$ cat config.mk
export PLATFORM = asap7
export DESIGN_NAME = usb_uart_fifo
export DESIGN_NICKNAME = d
export VERILOG_FILES = /design/src/rtl/usb_uart_pkg.sv /design/src/rtl/usb_uart_fifo_ram.sv /design/src/rtl/usb_uart_fifo.sv
export SDC_FILE = /design/constraint.sdc
export NUM_CORES = 1
export LEC_CHECK = 0
export BUFFER_PORTS_ARGS = -buffer_cell BUFx2_ASAP7_75t_R
export CAP_MARGIN = 30
export CORE_MARGIN = 0.75
export CORE_UTILIZATION = 47
export CORNER = TC
export CTS_BUF_LIST = BUFx8_ASAP7_75t_R
export CTS_CLUSTER_DIAMETER = 20
export DETAILED_ROUTE_END_ITERATION = 8
export PLACE_DENSITY_LB_ADDON = 0.12
export SLEW_MARGIN = 40
export SYNTH_ARGS = -nofsm -noshare
export SYNTH_HDL_FRONTEND = slang
export SYNTH_SLANG_ARGS = --single-unit
$ cat constraint.sdc
# times in ps, capacitances in fF
create_clock -name clk -period 840 [get_ports clk]
set_input_delay 84 -clock clk [delete_from_list [all_inputs] [get_ports clk]]
set_output_delay 84 -clock clk [all_outputs]
set_load 1 [all_outputs]
$ cat src/rtl/usb_uart_pkg.sv
// Shared constants for the USB-CDC to UART byte path.
// Holds the data width, the default FIFO depth and idle timeout, and the
// helper that sizes occupancy counters.
package usb_uart_pkg;

    localparam int DATA_W              = 8;
    localparam int FIFO_DEPTH_DEFAULT  = 16;
    localparam int IDLE_CYCLES_DEFAULT = 2000000;
    localparam int IDLE_CNT_W          = 24;

    typedef logic [DATA_W-1:0] byte_t;

    // An occupancy counter must represent 0..depth inclusive, so it needs
    // one bit more than a pointer into the storage.
    function automatic int level_width(input int depth);
        return $clog2(depth) + 1;
    endfunction

endpackage

$ cat src/rtl/usb_uart_fifo_ram.sv
// Byte storage for usb_uart_fifo: synchronous write, asynchronous read,
// so the oldest byte can be presented in the same cycle it becomes the head.
module usb_uart_fifo_ram
    import usb_uart_pkg::*;
#(
    parameter int DEPTH = FIFO_DEPTH_DEFAULT,
    parameter int AW    = $clog2(FIFO_DEPTH_DEFAULT)
) (
    input  logic          clk,
    input  logic          we,
    input  logic [AW-1:0] waddr,
    input  byte_t         wdata,
    input  logic [AW-1:0] raddr,
    output byte_t         rdata
);

    byte_t mem [DEPTH];

    // Write port: store the byte on the write handshake edge.
    // NOTE: the array has no reset; stale contents are never visible because
    // the read side only looks at entries covered by the occupancy count.
    always_ff @(posedge clk) begin
        if (we) begin
            mem[waddr] <= wdata;
        end
    end

    assign rdata = mem[raddr];

endmodule

$ cat src/rtl/usb_uart_fifo.sv
// First-word fall-through byte FIFO between the usb_cdc out stream and the
// uart s_axis input, with an optional link-idle detector.
// Optional feature: define USB_UART_FIFO_SLEEP_EN to build the idle counter
// that drives sleep_o; otherwise sleep_o is tied low.
module usb_uart_fifo
    import usb_uart_pkg::*;
#(
    parameter int DEPTH       = FIFO_DEPTH_DEFAULT,
    parameter int IDLE_CYCLES = IDLE_CYCLES_DEFAULT
) (
    input  logic                          clk,
    input  logic                          rst,
    input  logic [DATA_W-1:0]             s_data_i,
    input  logic                          s_valid_i,
    output logic                          s_ready_o,
    output logic [DATA_W-1:0]             m_data_o,
    output logic                          m_valid_o,
    input  logic                          m_ready_i,
    output logic [level_width(DEPTH)-1:0] level_o,
    output logic                          sleep_o
);

    localparam int AW = $clog2(DEPTH);
    localparam int LW = level_width(DEPTH);

    logic [AW-1:0] wr_ptr;
    logic [AW-1:0] rd_ptr;
    logic [LW-1:0] level;
    logic [LW-1:0] level_next;
    logic          wr_en;
    logic          rd_en;

    // Flow control comes only from the registered level, so there is no
    // combinational path from m_ready_i to s_ready_o.
    assign s_ready_o = (level != LW'(DEPTH));
    assign m_valid_o = (level != '0);
    assign level_o   = level;

    // A handshake presented while rst is high is ignored entirely.
    assign wr_en = s_valid_i & s_ready_o & ~rst;
    assign rd_en = m_valid_o & m_ready_i & ~rst;

    usb_uart_fifo_ram #(
        .DEPTH (DEPTH),
        .AW    (AW)
    ) u_ram (
        .clk   (clk),
        .we    (wr_en),
        .waddr (wr_ptr),
        .wdata (s_data_i),
        .raddr (rd_ptr),
        .rdata (m_data_o)
    );

    // Next occupancy: +1 on write only, -1 on read only, else unchanged.
    always_comb begin
        // NOTE: assigning the default before the case keeps every path
        // covered, so no latch is inferred.
        level_next = level;
        case ({wr_en, rd_en})
            2'b10:   level_next = level + LW'(1);
            2'b01:   level_next = level - LW'(1);
            default: level_next = level;
        endcase
    end

    // Pointer and occupancy registers; pointers wrap naturally at DEPTH.
    always_ff @(posedge clk) begin
        // NOTE: non-blocking assignments so every register samples the
        // pre-edge values regardless of statement order.
        if (rst) begin
            wr_ptr <= '0;
            rd_ptr <= '0;
            level  <= '0;
        end else begin
            if (wr_en) begin
                wr_ptr <= wr_ptr + AW'(1);
            end
            if (rd_en) begin
                rd_ptr <= rd_ptr + AW'(1);
            end
            level <= level_next;
        end
    end

`ifdef USB_UART_FIFO_SLEEP_EN
    localparam logic [IDLE_CNT_W-1:0] IDLE_MAX = IDLE_CNT_W'(IDLE_CYCLES);

    logic [IDLE_CNT_W-1:0] idle_cnt;
    logic                  idle_clr;
    logic                  sleep_q;

    // Any traffic, pending request or buffered byte means the link is busy.
    assign idle_clr = wr_en | rd_en | s_valid_i | m_valid_o;

    // Idle counter: cleared by activity, otherwise counts up and saturates.
    always_ff @(posedge clk) begin
        if (rst || idle_clr) begin
            idle_cnt <= '0;
        end else if (idle_cnt != IDLE_MAX) begin
            idle_cnt <= idle_cnt + IDLE_CNT_W'(1);
        end
    end

    // Sleep flag: set once the counter has saturated, dropped on activity.
    always_ff @(posedge clk) begin
        if (rst || idle_clr) begin
            sleep_q <= 1'b0;
        end else begin
            sleep_q <= (idle_cnt == IDLE_MAX);
        end
    end

    assign sleep_o = sleep_q;
`else
    assign sleep_o = 1'b0;
`endif

endmodule

==> qor.yml, run 1 <==
cts_root_buf: "BUFx8_ASAP7_75t_R"
drive_gt1_share_pct: 25.4
rr_worst_depth: 10
final_nets: 801
drc: 0
power_per_cell_area_nw_per_um2: 5530
crit_buf_inv: 3
worst_relative_slew_slack_pct: 47.1
fmaxAchievable_mhz: 1760
timing.final.setup_violations: 0
last_weighted_congestion_value_of_the_routability_driven_placer: 0.561
hold_wc_path_type: "flip-flop to flip-flop"
grt_util_all_layers_pct: 9.33
cts_inserted_buffers: 17
ys_top_cells_by_area: "DFFHQNx1_ASAP7_75t_R (42%), NAND2x1_ASAP7_75t_R (9.5%), AO21x1_ASAP7_75t_R (8.1%)"
fin_skew_ps: 4.13
timing_hold_violations_final: 0
drt-initial-drc-count: 160
layout.cells.most_common_list: "DFFHQNx1_ASAP7_75t_R (144), NAND2x1_ASAP7_75t_R (110), AO21x1_ASAP7_75t_R (94), NOR2x1_ASAP7_75t_R (82), INVx1_ASAP7_75t_R (75)"
outcome: "finished clean"
grt_pass1_wl_um: 3070
path_clk_slew_ps: 18
worstPathCellList: "BUFx3 > INVx1 > OA211x2 > OA21x2 > AO21x1 > AO21x1 > BUFx2"
cts-root-to-sink-buffers: 2
worst-endpoint-arrival_ps: 485
syn2layout_area_growth_pct: 4.66
numPortBuffers: 26
crit_required_ps: 756
cap_violations: 0
wirelength_um: 1960
postCtsResizedCells: 0
leakage_nw: 97.3
yosys.cell_types.count: 32
reg2reg_from: "level_o[3]"
cts_sinks: 145
hold-path-endpoint: "u_ram.mem[9][4]"
cellInternalPower_w: 0.000411
hpwl_um: 1290
syn_area_per_cell_um2: 0.126
hold_buffers: 0
grt_max_degree: 65
register_area_share_after_synthesis_pct: 41.8
timing.critical_path.max_delay_family: "buffers and inverters"
design.core.area_um2: 213
critical-path-max-stage-delay_ps: 105
power.share.switching_pct: 29.7
synthesis.nets: 816
syn_area_um2: 101
combinationalPowerShare_pct: 25.6
ys_seq_elements: 145
die_span_in_x_um: 16.2
mean_number_of_vias_per_cell: 7.15
fp-row-count: 54
p_switching_w: 0.000174
layout.cells.most_common: "DFFHQNx1_ASAP7_75t_R"
regToRegEndpoint: "level_o[3]"
cp_max_fo: 51
wl_per_cell_um: 2.15
finalCritPeriodShare_pct: 67.8
boundaryPins: 28
rsz_0062_raised_after_global_routing: "false"
category_of_the_worst_setup_path_launch_point: "flip-flop"
dieArea_um2: 261
cts_htree_levels: 4
worstSkewPairLatency_ps: 63
n_antenna_cell: 0
fin_crit_ps: 569
hold_slack_ps: 50.7
cts_tree: "built"
yosys_warnings: 1
crit_slowest_cell: "INVx1_ASAP7_75t_R"
vias_in_the_first_global_route: 5817
ant_nets: 0
crit_top_cell: "AO21x1_ASAP7_75t_R"
grt_overflow_total: 0
holdPathStages: 1
critPathKind: "flip-flop to output port"
yosysTopAreaCell: "DFFHQNx1_ASAP7_75t_R"
via_count: 6493
setup_total_negative_slack_ps: 0
critical_path.endpoint_type: "output port"
r2r_setup_slack_ps: 432
synth_largest_type_area_fraction_pct: 41.8
drv_slew: 0
initial_core_util_pct: 47.4
power.ir.vdd_worst_mv: 1.52
first_pass_iters: 4
worst_hold_startpoint: "u_ram.mem[9][4]"
worst_pin_slew_ps: 169
number_of_cells_produced_by_synthesis: 802
power.clock.fraction_pct: 27.6
seqPwrFrac_pct: 46.8
post_cts.repair.setup_buffers: 0
dieHeight_um: 16.2
Yosys cell counts, drive strengths merged:
| cell type | number |
|---|---|
| OR4 | 2 |
| OR3 | 21 |
| INV | 75 |
| OAI21 | 28 |
| NAND2 | 110 |
| AND2 | 7 |
| AND4 | 6 |
| AND3 | 25 |
| OA21 | 41 |
| AO211 | 1 |
| BUF | 70 |
| FA | 2 |
| OA22 | 1 |
| AND5 | 3 |
| AO21 | 106 |
| OR5 | 4 |
| DFFHQN | 145 |
| AOI211 | 1 |
| XOR2 | 1 |
| XNOR2 | 4 |
| NOR2 | 82 |
| AOI21 | 1 |
| OR2 | 9 |
| OA211 | 56 |
| TIELO | 1 |
worst reg2reg max path, stage by stage, from the launching register on:
cell and delay, ps:
DFFHQNx1_ASAP7_75t_R 73, AND5x1_ASAP7_75t_R 51, OR3x1_ASAP7_75t_R 51, NOR2x1_ASAP7_75t_R 42, FAx1_ASAP7_75t_R 37, INVx1_ASAP7_75t_R 23
FAx1_ASAP7_75t_R 32, INVx1_ASAP7_75t_R 14, AND3x1_ASAP7_75t_R 21, OR4x1_ASAP7_75t_R 41, NAND2x1_ASAP7_75t_R 12
through the flow:
step / setup WS (ps) / std cells / power [W] / utilization (%) / instance area, um^2
after detailed placement: 361 / 870 / 0.000428 / 47.1 / 100
after global placement: 362 / 868 / 0.000427 / 47.0 / 100
after CTS: 290 / 902 / 0.000585 / 49.1 / 105
after global routing: 260 / 908 / 0.000603 / 49.6 / 106
final: 271 / 908 / 0.000585 / 49.6 / 106
after floorplan: 449 / 802 / 0.000404 / - / 101
flip-flops by register name, summed over array words and instances, names as in the netlist, named ones only:
signal	flops
wr_ptr	4
level_o	5
rd_ptr	4
u_ram.mem	128
final cells by class:
class | instances | area (um^2)
Sequential cell | 145 | 42.3
Fill cell | 1059 | 108
Timing Repair Buffer | 36 | 3.32
Tap cell | 108 | 3.15
Inverter | 75 | 3.31
Tie cell | 1 | 0.0437
Clock inverter | 14 | 1.11
Clock buffer | 18 | 3.15
Multi-Input combinational cell | 511 | 49.4
how the worst max path moves through the flow:
stage,end,slack (ps),cells past startpoint
global placement,m_data_o[7],362,7
global route,m_data_o[7],260,7
detailed placement,m_data_o[7],361,7
CTS,m_data_o[7],290,7
finish,m_data_o[7],271,7
floorplan,level_o[3],449,10
power by group through the flow:
| stage | combinational, W | sequential [W] | clock, W |
|---|---|---|---|
| 6_report | 0.000150 | 0.000274 | 0.000161 |
| 5_1_grt | 0.000158 | 0.000275 | 0.000169 |
| 4_1_cts | 0.000148 | 0.000274 | 0.000163 |
| 3_5_place_dp | 0.000147 | 0.000281 | 0 |
| 3_3_place_gp | 0.000146 | 0.000280 | 0 |
| 2_1_floorplan | 0.000130 | 0.000274 | 0 |
per-layer routing:
| metal | GRT usage, % | vias up | wire (um) | share of wire [%] |
|---|---|---|---|---|
| M1 | - | 2613 | - | - |
| M7 | 0 | - | 0 | 0 |
| M5 | 1.82 | 0 | 30 | 1.5 |
| M4 | 2.22 | 41 | 124 | 6.3 |
| M2 | 23.0 | 3547 | 856 | 44 |
| M6 | 0 | 0 | 0 | 0 |
| M3 | 18.5 | 292 | 944 | 48 |
kinds of logic (layout without fill, tap and decap cells):
logic type / after synthesis / count (layout) / synth area share, %
and+or+nand+nor: 269 / 269 / 23.8
AOI/OAI and AO/OA: 235 / 235 / 23.9
DFF: 145 / 145 / 41.8
buffers and inverters: 145 / 143 / 9.26
xor gates and xnor gates: 5 / 5 / 0.794
adders and majority gates: 2 / 2 / 0.404
other: 1 / 1 / 0.0433
Power figures use the tool's default switching activity.
==> run 2, diff against run 1 <==
==> constraint.sdc (replaced) <==
# times in ps, capacitances in fF
create_clock -name clk -period 530 [get_ports clk]
set_input_delay 53 -clock clk [delete_from_list [all_inputs] [get_ports clk]]
set_output_delay 53 -clock clk [all_outputs]
set_load 1 [all_outputs]
==> qor.yml, run 2 (synthesis results as in run 1) <==
design.core.area_um2: 213  # unchanged
rr_worst_depth: 10  # unchanged
first_pass_iters: 4  # unchanged
grt_max_degree: 103  # was 65
drc: 0  # unchanged
finalCritPeriodShare_pct: 86.0
fmaxAchievable_mhz: 2190
cts-root-to-sink-buffers: 2  # unchanged
dieHeight_um: 16.2  # unchanged
fillCellCount: 1075  # was 1,059
cts_root_buf: "BUFx8_ASAP7_75t_R"  # unchanged
final_nets: 802  # was 801
layout.cells.most_common: "DFFHQNx1_ASAP7_75t_R"  # unchanged
hold_wc_path_type: "input pin to flip-flop"  # was flip-flop to flip-flop
drv_slew: 0  # unchanged
ant_nets: 0  # unchanged
grt_util_all_layers_pct: 9.08  # was 9.33%
cts_sinks: 145  # unchanged
fp-row-count: 54  # unchanged
cts_htree_levels: 4  # unchanged
power.ir.vdd_worst_mv: 2.87  # was 1.52 mV
via_count: 6502  # was 6,493
drive_gt1_share_pct: 25.4  # unchanged
rsz_0062_raised_after_global_routing: "false"  # unchanged
grt_overflow_total: 0  # unchanged
wirelength_um: 1920  # was 1960 um
boundaryPins: 28  # unchanged
worst-endpoint-arrival_ps: 403  # was 485 ps
outcome: "finished clean"  # unchanged
detailroute.wirelength.m3_um: 942  # was 944 um
last_weighted_congestion_value_of_the_routability_driven_placer: 0.534  # was 0.561
holdPathStages: 3  # was 1
dieArea_um2: 261  # unchanged
fin_total_pwr_w: 0.000919  # was 0.000585 W
path_clk_slew_ps: 16  # was 18 ps
wl_per_cell_um: 2.11  # was 2.15 um
mean_number_of_vias_per_cell: 7.16  # was 7.15
vias_in_the_first_global_route: 5933  # was 5,817
postCtsResizedCells: 0  # unchanged
critPathKind: "flip-flop to output port"  # unchanged
cap_violations: 0  # unchanged
routed_wl_m4_um: 118  # was 124 um
worst_pin_slew_ps: 166  # was 169 ps
largest_register_ffs: 128  # unchanged
n_antenna_cell: 0  # unchanged
layout.cells.most_common_list: "DFFHQNx1_ASAP7_75t_R (144), NAND2x1_ASAP7_75t_R (110), AO21x1_ASAP7_75t_R (94), NOR2x1_ASAP7_75t_R (82), INVx1_ASAP7_75t_R (75)"  # unchanged
numPortBuffers: 26  # unchanged
m2_length_um: 828  # was 856 um
die_span_in_x_um: 16.2  # unchanged
place.detailed.instances: 870  # unchanged
fin_crit_ps: 456
power_per_cell_area_nw_per_um2: 8690  # was 5530 nW/um^2
setup_total_negative_slack_ps: 0  # unchanged
hpwl_um: 1190  # was 1290 um
regMostFlops: "u_ram.mem"  # unchanged
post-route-util_pct: 49.6  # about the same
drt-initial-drc-count: 138  # was 160
cts_tree: "built"  # unchanged
layout.cells.non_filler: 908  # unchanged
worst_relative_slew_slack_pct: 48.1  # was 47.1%
critical_path.endpoint_type: "output port"  # unchanged
grt_pass1_wl_um: 2990  # was 3070 um
category_of_the_worst_setup_path_launch_point: "flip-flop"  # unchanged
fin_skew_ps: 4.14  # was 4.13 ps
post_cts.repair.setup_buffers: 0  # unchanged
r2r_setup_slack_ps: 119  # was 432 ps
leakage_nw: 97.7  # was 97.3 nW
timing.final.setup_violations: 0  # unchanged
syn2layout_area_growth_pct: 4.75  # was 4.66%
hold_buffers: 0  # unchanged
timing_hold_violations_final: 0  # unchanged
cts_inserted_buffers: 17  # unchanged
crit_required_ps: 477  # was 756 ps
cp_max_fo: 53  # was 51
initial_core_util_pct: 47.4  # unchanged
worstSkewPairLatency_ps: 63  # about the same
==> run 2: cell types whose count changed in the layout (fill, tap and decap cells not counted) <==
cell and change:
BUFx3_ASAP7_75t_R -1, BUFx24_ASAP7_75t_R +1, BUFx12f_ASAP7_75t_R -2, BUFx8_ASAP7_75t_R +1
INVx2_ASAP7_75t_R +2, BUFx6f_ASAP7_75t_R +1, BUFx4f_ASAP7_75t_R +2, INVx5_ASAP7_75t_R -4
==> run 2: worst paths after layout <==
check,startpoint,end
worst max-delay path,flip-flop,m_data_o[5]
worst min-delay path,rst,level_o[3]
worst max register to register,level_o[3],level_o[3]
worst min register to register,u_ram.mem[9][4],u_ram.mem[9][4]
==> run 2: metrics by stage <==
stage / cell area (um^2) / setup slack [ps] / hold WS [ps]
CTS: 105 / 97.4 / 21.2
finish: 106 / 74.4 / 25.6
global route: 106 / 65.1 / 22.8
floorplan: 101 / 139 / 49.7
detailed placement: 100 / 117 / 51.8
global placement: 100 / 134 / 51.3
==> run 2: area by class of cell <==
type / instances / area (um^2) / area share [%]
Multi-Input combinational cell: 511 / 49.4 / 46.6
Sequential cell: 145 / 42.3 / 40.0
Timing Repair Buffer: 37 / 3.53 / 3.33
Clock buffer: 19 / 3.32 / 3.14
Inverter: 75 / 3.31 / 3.13
Tap cell: 108 / 3.15 / 2.98
Clock inverter: 12 / 0.816 / 0.771
Tie cell: 1 / 0.0437 / 0.0413
==> run 2: power breakdown <==
group          internal [W]  switching [W]  total [W]
Clock              0.000128       0.000120   0.000248
Combinational      0.000134       0.000110   0.000244
Sequential         0.000393      0.0000340   0.000427
==> run 2: per-layer routing <==
metal  share of wire (%)  track usage (%)  vias to the layer above
M1                     -                -                     2614
M2                    43             21.6                     3578
M3                    49             18.6                      279
M4                   6.2             2.13                       31
M5                   1.4             1.84                        0
M6                     0                0                        0
M7                     0                0                        -
==> run 2: worst max-delay path, stage by stage (launching register included) <==
cell and delay [ps]:
DFFHQNx3_ASAP7_75t_R 71, BUFx6f_ASAP7_75t_R 42, BUFx24_ASAP7_75t_R 49, OA211x2_ASAP7_75t_R 50, OR3x1_ASAP7_75t_R 33, AND3x1_ASAP7_75t_R 21, AO21x1_ASAP7_75t_R 22, BUFx2_ASAP7_75t_R 20
